## src/rtl/decode_pipe_if.sv

```systemverilog
// rtl/decode_pipe_if.sv - fetch-side and exec-side handshake bundle for decode_pipe
interface decode_pipe_if #(
   parameter int DATA_W = 32,
   parameter int ADDR_W = 29,
   parameter int NREG   = 32
) ();
   localparam int RIDX = $clog2(NREG);

   logic              in_valid;
   logic              in_ready;
   logic [31:0]       in_cmd;
   logic [ADDR_W-1:0] in_pc;

   logic              out_valid;
   logic              out_ready;
   logic [5:0]        exec_command;
   logic [5:0]        alu_command;
   logic [ADDR_W-1:0] addr;
   logic [DATA_W-1:0] rs;
   logic [DATA_W-1:0] rt;
   logic [DATA_W-1:0] data;
   logic [1:0]        wselector;
   logic [RIDX:0]     rd;

   modport master (
      input  in_valid, in_cmd, in_pc, out_ready,
      output in_ready, out_valid, exec_command, alu_command, addr, rs, rt, data, wselector, rd
   );

   modport slave (
      output in_valid, in_cmd, in_pc, out_ready,
      input  in_ready, out_valid, exec_command, alu_command, addr, rs, rt, data, wselector, rd
   );
endinterface

```

## src/rtl/decode_pipe.sv

```systemverilog
// rtl/decode_pipe.sv - two-stage stallable decode with register scoreboard, writeback bypass and flush
module decode_pipe #(
   parameter int DATA_W = 32,
   parameter int ADDR_W = 29,
   parameter int NREG   = 32
) (
   input  logic                    clk,
   input  logic                    rstn,
   input  logic                    flush,
   decode_pipe_if.master           bus,
   output logic [$clog2(NREG)-1:0] rgreg1,
   output logic [$clog2(NREG)-1:0] rgreg2,
   output logic [$clog2(NREG)-1:0] rfreg1,
   output logic [$clog2(NREG)-1:0] rfreg2,
   input  logic [DATA_W-1:0]       greg_out1,
   input  logic [DATA_W-1:0]       greg_out2,
   input  logic [DATA_W-1:0]       freg_out1,
   input  logic [DATA_W-1:0]       freg_out2,
   input  logic                    wb_valid,
   input  logic [$clog2(NREG):0]   wb_rd,
   input  logic [DATA_W-1:0]       wb_data
);
   localparam int RIDX = $clog2(NREG);
   localparam int NSB  = 2 * NREG;
   localparam logic [5:0] OP_R   = 6'h00;
   localparam logic [5:0] OP_FPU = 6'h01;
   localparam logic [5:0] OP_J   = 6'h02;
   localparam logic [5:0] OP_JAL = 6'h03;

   logic              a_valid_q, a_valid_d;
   logic [31:0]       a_cmd_q, a_cmd_d;
   logic [ADDR_W-1:0] a_pc_q, a_pc_d;
   logic [RIDX-1:0]   rgreg1_q, rgreg1_d, rgreg2_q, rgreg2_d;
   logic [RIDX-1:0]   rfreg1_q, rfreg1_d, rfreg2_q, rfreg2_d;

   logic              b_valid_q, b_valid_d;
   logic [5:0]        b_exec_q, b_exec_d;
   logic [5:0]        b_alu_q, b_alu_d;
   logic [ADDR_W-1:0] b_addr_q, b_addr_d;
   logic [DATA_W-1:0] b_rs_q, b_rs_d;
   logic [DATA_W-1:0] b_rt_q, b_rt_d;
   logic [DATA_W-1:0] b_data_q, b_data_d;
   logic [1:0]        b_wsel_q, b_wsel_d;
   logic [RIDX:0]     b_rd_q, b_rd_d;

   // Indexed by {isFPR, idx}; bit 0 (GPR 0) is held at zero.
   logic [NSB-1:0]    busy_q, busy_d;

   logic [5:0]        op;
   logic [RIDX-1:0]   f_s, f_t, f_d, f_f;
   logic [ADDR_W-1:0] pc_inc;
   logic              src1_en, src2_en;
   logic [RIDX:0]     src1_id, src2_id;
   logic [DATA_W-1:0] dec_rs, dec_rt, dec_data;
   logic [ADDR_W-1:0] dec_addr;
   logic [RIDX:0]     dec_rd;
   logic [1:0]        dec_wsel;
   logic              haz1, haz2, a_adv, in_ready_w, accept, fire;

   function automatic logic [DATA_W-1:0] operand(
      input logic [RIDX:0]     id,
      input logic [DATA_W-1:0] rf_data,
      input logic              byp_v,
      input logic [RIDX:0]     byp_rd,
      input logic [DATA_W-1:0] byp_data
   );
      if (id == '0)
         return '0;
      else if (byp_v && byp_rd == id)
         return byp_data;
      else
         return rf_data;
   endfunction

   assign op     = a_cmd_q[31:26];
   assign f_s    = a_cmd_q[21 +: RIDX];
   assign f_t    = a_cmd_q[16 +: RIDX];
   assign f_d    = a_cmd_q[11 +: RIDX];
   assign f_f    = a_cmd_q[6 +: RIDX];
   assign pc_inc = a_pc_q + {{(ADDR_W-1){1'b0}}, 1'b1};

   always_comb begin
      src1_en  = 1'b0;
      src2_en  = 1'b0;
      src1_id  = '0;
      src2_id  = '0;
      dec_rs   = '0;
      dec_rt   = '0;
      dec_data = '0;
      dec_addr = '0;
      dec_rd   = '0;
      dec_wsel = 2'b00;
      case (op)
         OP_R: begin
            src1_en  = 1'b1;
            src2_en  = 1'b1;
            src1_id  = {1'b0, f_s};
            src2_id  = {1'b0, f_t};
            dec_rs   = operand(src1_id, greg_out1, wb_valid, wb_rd, wb_data);
            dec_rt   = operand(src2_id, greg_out2, wb_valid, wb_rd, wb_data);
            dec_rd   = {1'b0, f_d};
            dec_wsel = 2'b01;
         end
         OP_FPU: begin
            src1_en  = 1'b1;
            src2_en  = 1'b1;
            src1_id  = {1'b1, f_d};
            src2_id  = {1'b1, f_t};
            dec_rs   = operand(src1_id, freg_out1, wb_valid, wb_rd, wb_data);
            dec_rt   = operand(src2_id, freg_out2, wb_valid, wb_rd, wb_data);
            dec_rd   = {1'b1, f_f};
            dec_wsel = 2'b10;
         end
         OP_J: begin
            dec_addr = {{(ADDR_W-26){1'b0}}, a_cmd_q[25:0]};
         end
         OP_JAL: begin
            dec_addr = {{(ADDR_W-26){1'b0}}, a_cmd_q[25:0]};
            dec_rd   = {1'b0, RIDX'(NREG - 1)};
            dec_data = {{(DATA_W-ADDR_W){1'b0}}, pc_inc};
            dec_wsel = 2'b11;
         end
         default: begin
            src1_en  = 1'b1;
            src2_en  = 1'b1;
            src1_id  = {1'b0, f_s};
            src2_id  = {1'b0, f_t};
            dec_rs   = operand(src1_id, greg_out1, wb_valid, wb_rd, wb_data);
            dec_rt   = operand(src2_id, greg_out2, wb_valid, wb_rd, wb_data);
            dec_data = {{(DATA_W-16){a_cmd_q[15]}}, a_cmd_q[15:0]};
            dec_rd   = {1'b0, f_t};
            dec_wsel = 2'b01;
         end
      endcase
   end

   // A source waits on an unretired write, unless that write lands this cycle, or on the producer still in B.
   assign haz1 = src1_en && (src1_id != '0) &&
                 ((busy_q[src1_id] && !(wb_valid && wb_rd == src1_id)) ||
                  (b_valid_q && b_wsel_q != 2'b00 && b_rd_q == src1_id));
   assign haz2 = src2_en && (src2_id != '0) &&
                 ((busy_q[src2_id] && !(wb_valid && wb_rd == src2_id)) ||
                  (b_valid_q && b_wsel_q != 2'b00 && b_rd_q == src2_id));

   assign a_adv      = a_valid_q && !(haz1 || haz2) && (!b_valid_q || bus.out_ready);
   assign in_ready_w = !a_valid_q || a_adv;
   assign accept     = bus.in_valid && in_ready_w && !flush;
   assign fire       = b_valid_q && bus.out_ready;

   always_comb begin
      a_valid_d = a_valid_q;
      a_cmd_d   = a_cmd_q;
      a_pc_d    = a_pc_q;
      rgreg1_d  = rgreg1_q;
      rgreg2_d  = rgreg2_q;
      rfreg1_d  = rfreg1_q;
      rfreg2_d  = rfreg2_q;
      if (flush) begin
         a_valid_d = 1'b0;
      end else if (accept) begin
         a_valid_d = 1'b1;
         a_cmd_d   = bus.in_cmd;
         a_pc_d    = bus.in_pc;
         rgreg1_d  = bus.in_cmd[21 +: RIDX];
         rgreg2_d  = bus.in_cmd[16 +: RIDX];
         rfreg1_d  = bus.in_cmd[11 +: RIDX];
         rfreg2_d  = bus.in_cmd[16 +: RIDX];
      end else if (a_adv) begin
         a_valid_d = 1'b0;
      end
   end

   always_comb begin
      b_valid_d = b_valid_q;
      b_exec_d  = b_exec_q;
      b_alu_d   = b_alu_q;
      b_addr_d  = b_addr_q;
      b_rs_d    = b_rs_q;
      b_rt_d    = b_rt_q;
      b_data_d  = b_data_q;
      b_wsel_d  = b_wsel_q;
      b_rd_d    = b_rd_q;
      if (flush) begin
         b_valid_d = 1'b0;
      end else if (a_adv) begin
         b_valid_d = 1'b1;
         b_exec_d  = op;
         b_alu_d   = a_cmd_q[5:0];
         b_addr_d  = dec_addr;
         b_rs_d    = dec_rs;
         b_rt_d    = dec_rt;
         b_data_d  = dec_data;
         b_wsel_d  = dec_wsel;
         b_rd_d    = dec_rd;
      end else if (fire) begin
         b_valid_d = 1'b0;
      end
   end

   // A set from a fire is applied after the writeback clear so it wins on the same register.
   always_comb begin
      busy_d = busy_q;
      if (wb_valid)
         busy_d[wb_rd] = 1'b0;
      if (fire && b_wsel_q != 2'b00)
         busy_d[b_rd_q] = 1'b1;
      busy_d[0] = 1'b0;
   end

   always_ff @(posedge clk) begin
      if (!rstn) begin
         a_valid_q <= 1'b0;
         a_cmd_q   <= '0;
         a_pc_q    <= '0;
         rgreg1_q  <= '0;
         rgreg2_q  <= '0;
         rfreg1_q  <= '0;
         rfreg2_q  <= '0;
         b_valid_q <= 1'b0;
         b_exec_q  <= '0;
         b_alu_q   <= '0;
         b_addr_q  <= '0;
         b_rs_q    <= '0;
         b_rt_q    <= '0;
         b_data_q  <= '0;
         b_wsel_q  <= '0;
         b_rd_q    <= '0;
         busy_q    <= '0;
      end else begin
         a_valid_q <= a_valid_d;
         a_cmd_q   <= a_cmd_d;
         a_pc_q    <= a_pc_d;
         rgreg1_q  <= rgreg1_d;
         rgreg2_q  <= rgreg2_d;
         rfreg1_q  <= rfreg1_d;
         rfreg2_q  <= rfreg2_d;
         b_valid_q <= b_valid_d;
         b_exec_q  <= b_exec_d;
         b_alu_q   <= b_alu_d;
         b_addr_q  <= b_addr_d;
         b_rs_q    <= b_rs_d;
         b_rt_q    <= b_rt_d;
         b_data_q  <= b_data_d;
         b_wsel_q  <= b_wsel_d;
         b_rd_q    <= b_rd_d;
         busy_q    <= busy_d;
      end
   end

   assign bus.in_ready     = in_ready_w;
   assign bus.out_valid    = b_valid_q;
   assign bus.exec_command = b_exec_q;
   assign bus.alu_command  = b_alu_q;
   assign bus.addr         = b_addr_q;
   assign bus.rs           = b_rs_q;
   assign bus.rt           = b_rt_q;
   assign bus.data         = b_data_q;
   assign bus.wselector    = b_wsel_q;
   assign bus.rd           = b_rd_q;
   assign rgreg1           = rgreg1_q;
   assign rgreg2           = rgreg2_q;
   assign rfreg1           = rfreg1_q;
   assign rfreg2           = rfreg2_q;
endmodule

```

## src/flat_wrapper.sv

```systemverilog
// flat-port wrapper written by rule: the top's interface ports become plain ports
module decode_pipe_flat 
#(
   parameter int DATA_W = 32,
   parameter int ADDR_W = 29,
   parameter int NREG   = 32
)
  (clk, rstn, flush, rgreg1, rgreg2, rfreg1, rfreg2, greg_out1, greg_out2, freg_out1, freg_out2, wb_valid, wb_rd, wb_data, bus_in_valid, bus_in_cmd, bus_in_pc, bus_out_ready, bus_in_ready, bus_out_valid, bus_exec_command, bus_alu_command, bus_addr, bus_rs, bus_rt, bus_data, bus_wselector, bus_rd);
  decode_pipe_if #(.DATA_W(DATA_W), .ADDR_W(ADDR_W), .NREG(NREG)) bus_i ();
  input  logic clk;
  input  logic rstn;
  input  logic flush;
  output logic [$clog2(NREG)-1:0] rgreg1;
  output logic [$clog2(NREG)-1:0] rgreg2;
  output logic [$clog2(NREG)-1:0] rfreg1;
  output logic [$clog2(NREG)-1:0] rfreg2;
  input  logic [DATA_W-1:0] greg_out1;
  input  logic [DATA_W-1:0] greg_out2;
  input  logic [DATA_W-1:0] freg_out1;
  input  logic [DATA_W-1:0] freg_out2;
  input  logic wb_valid;
  input  logic [$clog2(NREG):0] wb_rd;
  input  logic [DATA_W-1:0] wb_data;
  input wire logic [$bits(bus_i.in_valid)-1:0] bus_in_valid;
  input wire logic [$bits(bus_i.in_cmd)-1:0] bus_in_cmd;
  input wire logic [$bits(bus_i.in_pc)-1:0] bus_in_pc;
  input wire logic [$bits(bus_i.out_ready)-1:0] bus_out_ready;
  output wire logic [$bits(bus_i.in_ready)-1:0] bus_in_ready;
  output wire logic [$bits(bus_i.out_valid)-1:0] bus_out_valid;
  output wire logic [$bits(bus_i.exec_command)-1:0] bus_exec_command;
  output wire logic [$bits(bus_i.alu_command)-1:0] bus_alu_command;
  output wire logic [$bits(bus_i.addr)-1:0] bus_addr;
  output wire logic [$bits(bus_i.rs)-1:0] bus_rs;
  output wire logic [$bits(bus_i.rt)-1:0] bus_rt;
  output wire logic [$bits(bus_i.data)-1:0] bus_data;
  output wire logic [$bits(bus_i.wselector)-1:0] bus_wselector;
  output wire logic [$bits(bus_i.rd)-1:0] bus_rd;
  assign bus_i.in_valid = bus_in_valid;
  assign bus_i.in_cmd = bus_in_cmd;
  assign bus_i.in_pc = bus_in_pc;
  assign bus_i.out_ready = bus_out_ready;
  assign bus_in_ready = bus_i.in_ready;
  assign bus_out_valid = bus_i.out_valid;
  assign bus_exec_command = bus_i.exec_command;
  assign bus_alu_command = bus_i.alu_command;
  assign bus_addr = bus_i.addr;
  assign bus_rs = bus_i.rs;
  assign bus_rt = bus_i.rt;
  assign bus_data = bus_i.data;
  assign bus_wselector = bus_i.wselector;
  assign bus_rd = bus_i.rd;
  decode_pipe #(.DATA_W(DATA_W), .ADDR_W(ADDR_W), .NREG(NREG)) u_core (.clk(clk), .rstn(rstn), .flush(flush), .bus(bus_i), .rgreg1(rgreg1), .rgreg2(rgreg2), .rfreg1(rfreg1), .rfreg2(rfreg2), .greg_out1(greg_out1), .greg_out2(greg_out2), .freg_out1(freg_out1), .freg_out2(freg_out2), .wb_valid(wb_valid), .wb_rd(wb_rd), .wb_data(wb_data));
endmodule
```

## config.mk

```make
export PLATFORM = ihp-sg13g2
export DESIGN_NAME = decode_pipe_flat
export DESIGN_NICKNAME = d
export VERILOG_FILES = /design/src/rtl/decode_pipe_if.sv /design/src/rtl/decode_pipe.sv /design/src/flat_wrapper.sv
export SDC_FILE = /design/constraint.sdc
export NUM_CORES = 1
export LEC_CHECK = 0
export BUFFER_PORTS_ARGS = -buffer_cell sg13g2_buf_2
export CORE_MARGIN = 25
export CORE_UTILIZATION = 57
export DETAILED_ROUTE_END_ITERATION = 6
export PLACE_DENSITY = 0.83
export SLEW_MARGIN = 5
export SYNTH_ARGS = -nofsm -noshare
export SYNTH_HDL_FRONTEND = slang
export SYNTH_SLANG_ARGS = --single-unit
```

## constraint.sdc

```tcl
create_clock -name clk -period 2.85 [get_ports clk]
set_input_delay 0.57 -clock clk [delete_from_list [all_inputs] [get_ports clk]]
set_output_delay 0.57 -clock clk [all_outputs]
set_load 0.005 [all_outputs]
```

==> flow_metrics.env, run 1 <==
export IMPL_status="finished with violations"
export IMPL_violations="setup timing"
export IMPL_slew_viol_final=0
export IMPL_wire_per_inst_um=33.8
export IMPL_drv_fanout=0
export IMPL_diodes=0
export IMPL_syn_avg_cell_area_um2=16.4
export IMPL_path_clk_slew_ps=30
export IMPL_cp_start_kind="flop"
export IMPL_hold_start="u_core.busy_q[21]"
export IMPL_synth_flop_cell="dfrbpq_1"
export IMPL_worstMarginPinSlew_ps=697
export IMPL_antenna_found_initial=0
export IMPL_dr_wl_metal4_um=6080
export IMPL_rsz0062_at_grt="true"
export IMPL_grt_pass1_wl_um=133000
export IMPL_core_area_um2=57000
export IMPL_synthesis_area_um2=32900
export IMPL_dp_cells=2659
export IMPL_rows=63
export IMPL_cts_buffers=43
export IMPL_areaGrowthSynthToFinish_pct=21.5
export IMPL_ys_ff_latch=266
export IMPL_track_usage=0.136
export IMPL_r2r_slack_ps=100
export IMPL_pin_count=400
export IMPL_crit_required_ps=2280
export IMPL_pwr_share_seq=0.532
export IMPL_drt_total_wl_um=92400
export IMPL_wl_metal2_um=40400
export IMPL_fin_cells=2737
export IMPL_clock_root_buffer="buf_8"
export IMPL_insertion_delay_ps=320
export IMPL_syn_inst=2013
export IMPL_wl_metal3_um=45400
export IMPL_comb_power_share=0.114
export IMPL_layout_commonest_cell="buf_2"
export IMPL_finalSetupViolCount=1
export IMPL_worstPathArrival_ps=2300
export IMPL_route_detailed_drc=0
export IMPL_fin_crit_sh=1.01
export IMPL_fill_cells=2597
export IMPL_synth_seq_area_share=0.396
export IMPL_final_cell_mix="427 x buf_2, 338 x mux2_1, 287 x and2_1, 266 x dfrbpq_1, 266 x tiehi"
export IMPL_final_hold_viol_count=0
export IMPL_internal_power_w=0.00798
export IMPL_htreeDepth=3
export IMPL_grt_max_degree=9
export IMPL_cts_tree="done"
export IMPL_cp_cell_sequence="nor4_2 -> buf_1 -> buf_1 -> nand3_1 -> nand2_2 -> a221oi_1 -> nor4_1 -> nor3_1 -> a22oi_1 -> a21o_1 -> nand2_2 -> buf_2"
export IMPL_period_minus_slack_ps=2870
export IMPL_max_freq_mhz=349
export IMPL_top_layer="Metal5"
export IMPL_crit_path_start="u_core.a_cmd_q[31]"
export IMPL_slew_headroom=0.722
export IMPL_rr_startpoint="u_core.a_cmd_q[31]"
export IMPL_slowest_delay_ps=220
export IMPL_layout_nets=2965
export IMPL_worstPathMaxFanout=8
export IMPL_grt_overflow_total=0
export IMPL_port_buffers=396
export IMPL_initial_core_util=0.577
export IMPL_cts_sinks=266
export IMPL_endpoint_kind="output pin"
export IMPL_hp_class="flop to flop"
export IMPL_crit_type="flop to output pin"
export IMPL_synth_distinct_cells=38
export IMPL_clockPowerShare=0.354
export IMPL_ant_nets=0
export IMPL_yosysWarningCount=1
export IMPL_n_tap_cell=0
export IMPL_worst_slack_ps=-16.0
export IMPL_drive_gt1_frac=0.186
export IMPL_dieArea_um2=84300
export IMPL_fp_dieW_um=290
export IMPL_dp_hpwl_um=74900
export IMPL_finalWeightedCongestion=0.681
export IMPL_postLayoutCoreUtil=0.702
export IMPL_power_density_nw_per_um2=245
export IMPL_critPathSlowestCell="nor4_2"
export IMPL_switching_share=0.186
export IMPL_drt_iter0_markers=1566
export IMPL_via_per_inst=6.39
export IMPL_post_place_ws_ps=116
export IMPL_cts_path_max_buffers=3
export IMPL_vias=17500
export IMPL_die_height_um=290
export IMPL_power_leakage_nw=1340
export IMPL_peakVddDrop_mv=8.73
export IMPL_p_switching_w=0.00183
export IMPL_maxCapViolCount=0
export IMPL_drt_pre_antenna_iters=5
export IMPL_total_power_w=0.00982
export IMPL_fin_skew_ps=11.4
export IMPL_grt_pass1_vias=17100
[synth_stat cells, types with 25 or more instances]
master    instances  area, um^2
and2_1          289        2620
buf_2            30         272
inv_1            36         196
nand3_1          43         390
xnor2_1          25         363
a21oi_1          41         372
mux2_1          338        6130
nor3_1           33         299
a22oi_1         155        1680
nor2_1          221        1600
nand2_1         108         784
dfrbpq_1        266       13000
buf_1           185        1340
o21ai_1          43         390
[state kept, by name (all words and copies together) (netlist names)]
name / cells
u_core.busy_q: 63
u_core.bus.rs: 32
u_core.bus.rt: 32
u_core.bus.data: 30
u_core.a_pc_q: 29
u_core.a_cmd_q: 28
u_core.bus.addr: 26
u_core.bus.alu_command: 6
u_core.bus.exec_command: 6
u_core.bus.rd: 6
u_core.rgreg1: 4
u_core.bus.wselector: 2
u_core.a_valid_q: 1
u_core.bus.out_valid: 1
[metrics by stage]
| stage | hold slack, ps | area [um^2] | setup TNS [ps] |
|---|---|---|---|
| detailed placement | 327 | 37600 | 0 |
| CTS | 335 | 39800 | 0 |
| finish | 338 | 40000 | -16.0 |
| floorplan | 289 | 34900 | 0 |
| global route | 356 | 40000 | -110 |
| global placement | 322 | 37600 | 0 |
[power by group through the flow]
stage,Sequential (W),Clock [W],Combinational (W)
2_1_floorplan,0.00523,0,0.000771
3_3_place_gp,0.00526,0,0.00102
3_5_place_dp,0.00526,0,0.00104
4_1_cts,0.00522,0.00347,0.00106
5_1_grt,0.00523,0.00360,0.00119
6_report,0.00522,0.00348,0.00112
[critical path, delay by kind of cell, from the launching register on]
kind | cells | cell delay (ps)
AO/OA/AOI/OAI | 3 | 490
buffers and inverters | 3 | 320
flip-flops | 1 | 190
AND/OR/NAND/NOR | 6 | 980
[logic make-up (layout without fill, tap and decap cells)]
kind of cell    count (synthesis)  in the layout  synth area share
compound gates                271            271            0.0879
xor+xnor                       43             43            0.0190
buf+inv                       293            750            0.0874
flops                         266            266             0.396
mux                           355            355             0.206
other cells                     2            269          0.000441
simple gates                  783            783             0.204
[metal layers]
metal / global-route usage / up-vias
Metal5: 0.000850 / -
Metal4: 0.00715 / 70
Metal3: 0.241 / 977
Metal2: 0.303 / 8117
Metal1: - / 8317
[worst paths after layout]
check,end,cells past startpoint
max,bus_in_ready,12
min,u_core.busy_q[21],2
max reg2reg,u_core.bus.rt[27],15
min reg2reg,u_core.busy_q[21],2
[area by class of cell]
type	count	area, um^2	area share
multi-input combinational	1452	17000	0.426
timing repair buffer	664	5720	0.143
inverter	36	196	0.00490
clock buffer	50	2070	0.0518
tie	269	1950	0.0488
sequential	266	13000	0.326
[timing repair]
action | 4_1_cts | 5_1_grt
hold buffers | 0 | 0
pin swaps | 8 | 14
resized for setup | 5 | 17
endpoints found under the setup margin | 1 | 16
setup buffers | 9 | 19
No activity file was read; power rests on OpenSTA's default activity.
==> run 2, diff against run 1 <==
--- a/config.mk
+++ b/config.mk
@@ -7,9 +7,8 @@
 export LEC_CHECK = 0
 export BUFFER_PORTS_ARGS = -buffer_cell sg13g2_buf_2
 export CORE_MARGIN = 25
-export CORE_UTILIZATION = 57
+export CORE_UTILIZATION = 40
 export DETAILED_ROUTE_END_ITERATION = 6
-export PLACE_DENSITY = 0.83
 export SLEW_MARGIN = 5
 export SYNTH_ARGS = -nofsm -noshare
 export SYNTH_HDL_FRONTEND = slang
==> flow_metrics.env, run 2 (synthesis results as in run 1) <==
export IMPL_status="finished, final reports clean"
export IMPL_grt_max_degree=9
export IMPL_cp_cell_sequence="or4_1 -> buf_2 -> buf_2 -> nor2_1 -> o21ai_1 -> and2_1 -> a221oi_1 -> a22oi_1 -> a21o_1 -> buf_1 -> buf_1 -> buf_1 -> buf_1 -> buf_1 -> buf_1 -> buf_1 -> buf_1 -> buf_1 -> buf_1 -> buf_1 -> buf_1 -> a21o_1"
export IMPL_cts_sinks=266
export IMPL_place_area_um2=37600
export IMPL_pin_count=400
export IMPL_crit_type="flop to flop"
export IMPL_diodes=0
export IMPL_finalWeightedCongestion=0.654
export IMPL_cpLargestDelayFamily="buffers and inverters"
export IMPL_drt_total_wl_um=97100
export IMPL_areaGrowthSynthToFinish_pct=22.0
export IMPL_cp_depth=22
export IMPL_cp_start_kind="flop"
export IMPL_grt_overflow_total=0
export IMPL_worstPathMaxFanout=6
export IMPL_path_clk_slew_ps=30
export IMPL_layout_nets=2957
export IMPL_dp_hpwl_um=80800
export IMPL_drt_pre_antenna_iters=5
export IMPL_post_place_ws_ps=136
export IMPL_slew_viol_final=0
export IMPL_worstMarginPinSlew_ps=745
export IMPL_crit_buf_inv=14
export IMPL_wire_per_inst_um=35.6
export IMPL_worst_slack_ps=54.5
export IMPL_hp_class="flop to flop"
export IMPL_stdcell_area_um2=40200
export IMPL_crit_path_start="u_core.a_cmd_q[30]"
export IMPL_finalSetupViolCount=0
export IMPL_max_freq_mhz=358
export IMPL_layout_commonest_cell="buf_2"
export IMPL_track_usage=0.107
export IMPL_cts_tree="done"
export IMPL_initial_core_util=0.406
export IMPL_top_register="u_core.busy_q"
export IMPL_cts_path_max_buffers=3
export IMPL_grt_pass1_wl_um=136000
export IMPL_r2r_cells=22
export IMPL_fin_crit_sh=0.981
export IMPL_slew_headroom=0.703
export IMPL_fp_dieW_um=337
export IMPL_die_height_um=337
export IMPL_peakVddDrop_mv=6.77
export IMPL_grt_pass1_vias=16900
export IMPL_antenna_found_initial=0
export IMPL_critPathSlowestCell="or4_1"
export IMPL_largest_reg_flops=63
export IMPL_drv_fanout=0
export IMPL_final_hold_viol_count=0
export IMPL_crit_required_ps=3010
export IMPL_insertion_delay_ps=270
export IMPL_crit_top_cell="buf_1"
export IMPL_cts_hold_buf=0
export IMPL_worstPathArrival_ps=2950
export IMPL_clock_root_buffer="buf_16"
export IMPL_htreeDepth=3
export IMPL_cts_buffers=43
export IMPL_route_detailed_drc=0
export IMPL_hold_start="u_core.busy_q[30]"
export IMPL_endpoint_kind="flop"
export IMPL_final_cell_mix="423 x buf_2, 338 x mux2_1, 288 x and2_1, 266 x dfrbpq_1, 266 x tiehi"
export IMPL_drt_iter0_markers=1304
export IMPL_slowest_delay_ps=300
export IMPL_fin_skew_ps=7.30
export IMPL_period_minus_slack_ps=2800
export IMPL_maxCapViolCount=0
export IMPL_power_leakage_nw=2790
export IMPL_power_density_nw_per_um2=252
export IMPL_rr_startpoint="u_core.a_cmd_q[30]"
export IMPL_core_area_um2=81100
export IMPL_ant_nets=0
export IMPL_whs_path_depth=2
export IMPL_n_tap_cell=0
export IMPL_via_per_inst=6.18
export IMPL_port_buffers=396
export IMPL_hold_worst_slack_ps=327
export IMPL_rows=75
export IMPL_dieArea_um2=114000
export IMPL_vias=16900
export IMPL_drive_gt1_frac=0.185
-- run 2: cell types whose count changed in the layout (fill, tap and decap cells not counted), moves of 3 or more --
cell    previous run  this run
buf_8             13         7
buf_4              9         5
buf_16            41        50
buf_2            427       423
buf_1            224       221
-- run 2: stage by stage --
stage / instances / power, W / TNS (ps) / utilization
floorplan: 2280 / 0.00600 / 0 / -
global placement: 2644 / 0.00633 / 0 / 0.463
detailed placement: 2644 / 0.00634 / 0 / 0.463
CTS: 2700 / 0.0101 / 0 / 0.492
global route: 2729 / 0.0104 / -55.4 / 0.495
finish: 2729 / 0.0101 / 0 / 0.495
-- run 2: tightest hold or removal path, cell delays in order (launching register included) --
cell and delay, ps:
dfrbpq_1 190, a22oi_1 70, nor2_1 40
-- run 2: area by class of cell --
| class | count | area [um^2] |
|---|---|---|
| multi-input combinational | 1452 | 17000 |
| clock buffer | 50 | 2270 |
| inverter | 36 | 198 |
| timing repair buffer | 656 | 5680 |
| fill | 4726 | 40900 |
| sequential | 266 | 13000 |
| tie | 269 | 1950 |
-- run 2: what timing repair did --
action | in CTS | in global routing
gates resized for setup | 6 | 17
pin swaps | 4 | 10
setup endpoints to repair | 1 | 1
setup buffers | 6 | 29
-- run 2: final timing paths --
path / endpoint / slack [ps]
worst max-delay path: u_core.a_valid_q / 50
worst min-delay path: u_core.busy_q[30] / 330
worst max register to register: u_core.a_valid_q / 50
worst min register to register: u_core.busy_q[30] / 330
-- run 2: report_power, final --
part	internal [W]	total, W	switching (W)
Sequential	0.00517	0.00523	0.0000596
Clock	0.00255	0.00378	0.00123
Combinational	0.000507	0.00113	0.000621
Total	0.00823	0.0101	0.00191
-- run 2: layer usage --
layer	GRT usage	vias up	wire length, um
Metal5	0.000303	-	337
Metal4	0.00354	47	4970
Metal3	0.198	675	49900
Metal2	0.228	7855	41900
Metal1	-	8288	-
==> run 3, diff against run 2 <==
--- a/config.mk
+++ b/config.mk
@@ -7,8 +7,10 @@
 export LEC_CHECK = 0
 export BUFFER_PORTS_ARGS = -buffer_cell sg13g2_buf_2
 export CORE_MARGIN = 25
-export CORE_UTILIZATION = 40
+export CORE_UTILIZATION = 55
 export DETAILED_ROUTE_END_ITERATION = 6
+export PLACE_DENSITY = 0.8
+export SKIP_CTS_REPAIR_TIMING = 1
 export SLEW_MARGIN = 5
 export SYNTH_ARGS = -nofsm -noshare
 export SYNTH_HDL_FRONTEND = slang
==> flow_metrics.env, run 3 (synthesis results as in run 1) <==
export IMPL_status="finished with violations"
export IMPL_cp_cell_sequence="nor4_2 -> buf_2 -> buf_2 -> nand3_1 -> nand2_2 -> buf_1 -> a221oi_1 -> nor4_1 -> nor3_2 -> a22oi_1 -> a21o_1 -> nand2_1 -> buf_2"
export IMPL_pin_count=400
export IMPL_cpLargestDelayFamily="simple AND/OR/NAND/NOR gates"
export IMPL_max_freq_mhz=344
export IMPL_crit_buf_inv=4
export IMPL_crit_type="flop to output pin"
export IMPL_vias=17100
export IMPL_top_register="u_core.busy_q"
export IMPL_finalWeightedCongestion=0.643
export IMPL_place_area_um2=37400
export IMPL_reg2reg_to="u_core.bus.addr[18]"
export IMPL_diodes=0
export IMPL_cts_path_max_buffers=3
export IMPL_via_per_inst=6.30
export IMPL_ant_nets=0
export IMPL_clock_root_buffer="buf_8"
export IMPL_dp_cells=2636
export IMPL_cts_buffers=43
export IMPL_endpoint_kind="output pin"
export IMPL_rows=64
export IMPL_route_detailed_drc=0
export IMPL_grt_pass1_wl_um=129000
export IMPL_hp_class="flop to flop"
export IMPL_die_height_um=295
export IMPL_final_hold_viol_count=0
export IMPL_final_cell_mix="421 x buf_2, 338 x mux2_1, 288 x and2_1, 266 x tiehi, 264 x dfrbpq_1"
export IMPL_initial_core_util=0.558
export IMPL_worstMarginPinSlew_ps=713
export IMPL_drive_gt1_frac=0.184
export IMPL_dp_hpwl_um=75500
export IMPL_wl_metal2_um=39600
export IMPL_rr_startpoint="u_core.a_cmd_q[29]"
export IMPL_peakVddDrop_mv=12.1
export IMPL_crit_top_cell="buf_2"
export IMPL_slowest_delay_ps=240
export IMPL_period_minus_slack_ps=2910
export IMPL_worst_slack_ps=-60.8
export IMPL_cp_depth=13
export IMPL_layout_nets=2948
export IMPL_dr_wl_metal4_um=6200
export IMPL_stdcell_area_um2=39800
export IMPL_grt_max_degree=9
export IMPL_r2r_slack_ps=150
export IMPL_n_tap_cell=0
export IMPL_whs_path_depth=2
export IMPL_drt_pre_antenna_iters=5
export IMPL_maxCapViolCount=0
export IMPL_fin_cells=2720
export IMPL_drt_total_wl_um=91400
export IMPL_drv_fanout=0
export IMPL_cts_tree="done"
export IMPL_fp_dieW_um=295
export IMPL_grt_pass1_vias=16800
export IMPL_postLayoutCoreUtil=0.675
export IMPL_violations="setup timing"
export IMPL_hold_path_endpoint="u_core.bus.data[23]"
export IMPL_critPathSlowestCell="nor4_1"
export IMPL_r2r_cells=15
export IMPL_finalSetupViolCount=1
export IMPL_cts_sinks=266
export IMPL_areaGrowthSynthToFinish_pct=21.0
export IMPL_power_leakage_nw=1470
export IMPL_track_usage=0.131
export IMPL_port_buffers=396
export IMPL_total_power_w=0.00981
export IMPL_worstPathArrival_ps=2340
export IMPL_layout_commonest_cell="buf_2"
export IMPL_path_clk_slew_ps=30
export IMPL_crit_required_ps=2280
export IMPL_slew_viol_final=0
export IMPL_insertion_delay_ps=310
export IMPL_slew_headroom=0.716
export IMPL_largest_reg_flops=63
export IMPL_fin_crit_sh=1.02
export IMPL_cp_start_kind="flop"
export IMPL_core_area_um2=59000
export IMPL_grt_overflow_total=0
export IMPL_fin_skew_ps=8.67
export IMPL_dieArea_um2=86800
export IMPL_drt_iter0_markers=1373
export IMPL_antenna_found_initial=0
export IMPL_hold_start="u_core.bus.data[23]"
export IMPL_wire_per_inst_um=33.6
export IMPL_worstPathMaxFanout=7
export IMPL_power_density_nw_per_um2=246
export IMPL_tns_ps=-60.8
export IMPL_wl_metal3_um=45300
export IMPL_htreeDepth=3
-- run 3: changes by cell type in the layout (fill, tap and decap cells not counted), sizes merged --
| cell | change |
|---|---|
| buf | -9 |
-- run 3: area by class of cell --
| cell class | count | area [um^2] |
|---|---|---|
| fillers | 2782 | 19100 |
| flip-flops and latches | 266 | 13000 |
| clock buffers | 50 | 2070 |
| tie cells | 269 | 1950 |
| repair buffers | 647 | 5560 |
| multi-input cells | 1452 | 17000 |
| inverters | 36 | 196 |
-- run 3: stage by stage --
stage | setup WS (ps) | hold slack (ps)
after floorplan | 657 | 289
after global placement | 175 | 291
after detailed placement | 81.6 | 305
after CTS | -159 | 312
after global routing | -160 | 332
final | -60.8 | 315
-- run 3: where the power goes --
part	internal, W	switching (W)
registers	0.00517	0.0000605
clock network	0.00231	0.00117
logic	0.000497	0.000598
total	0.00798	0.00183
-- run 3: worst max path at each step --
stage | from | end | slack [ps]
4_1_cts | u_core.a_cmd_q[30] | bus_in_ready | -160
2_1_floorplan | wb_rd[4] | bus_in_ready | 660
3_5_place_dp | u_core.a_cmd_q[30] | u_core.a_cmd_q[11] | 80
6_report | u_core.a_cmd_q[29] | bus_in_ready | -60
5_1_grt | u_core.a_cmd_q[29] | bus_in_ready | -160
3_3_place_gp | u_core.a_cmd_q[30] | u_core.a_cmd_q[11] | 170
-- run 3: routing by layer --
layer | track usage | share of wire
Metal5 | 0.000319 | 0.0032
Metal4 | 0.00688 | 0.068
Metal3 | 0.230 | 0.50
Metal2 | 0.291 | 0.43
-- run 3: tightest hold or removal path: stages, from the launching register on --
cell and delay (ps):
dfrbpq_1 180, inv_1 40, a221oi_1 60
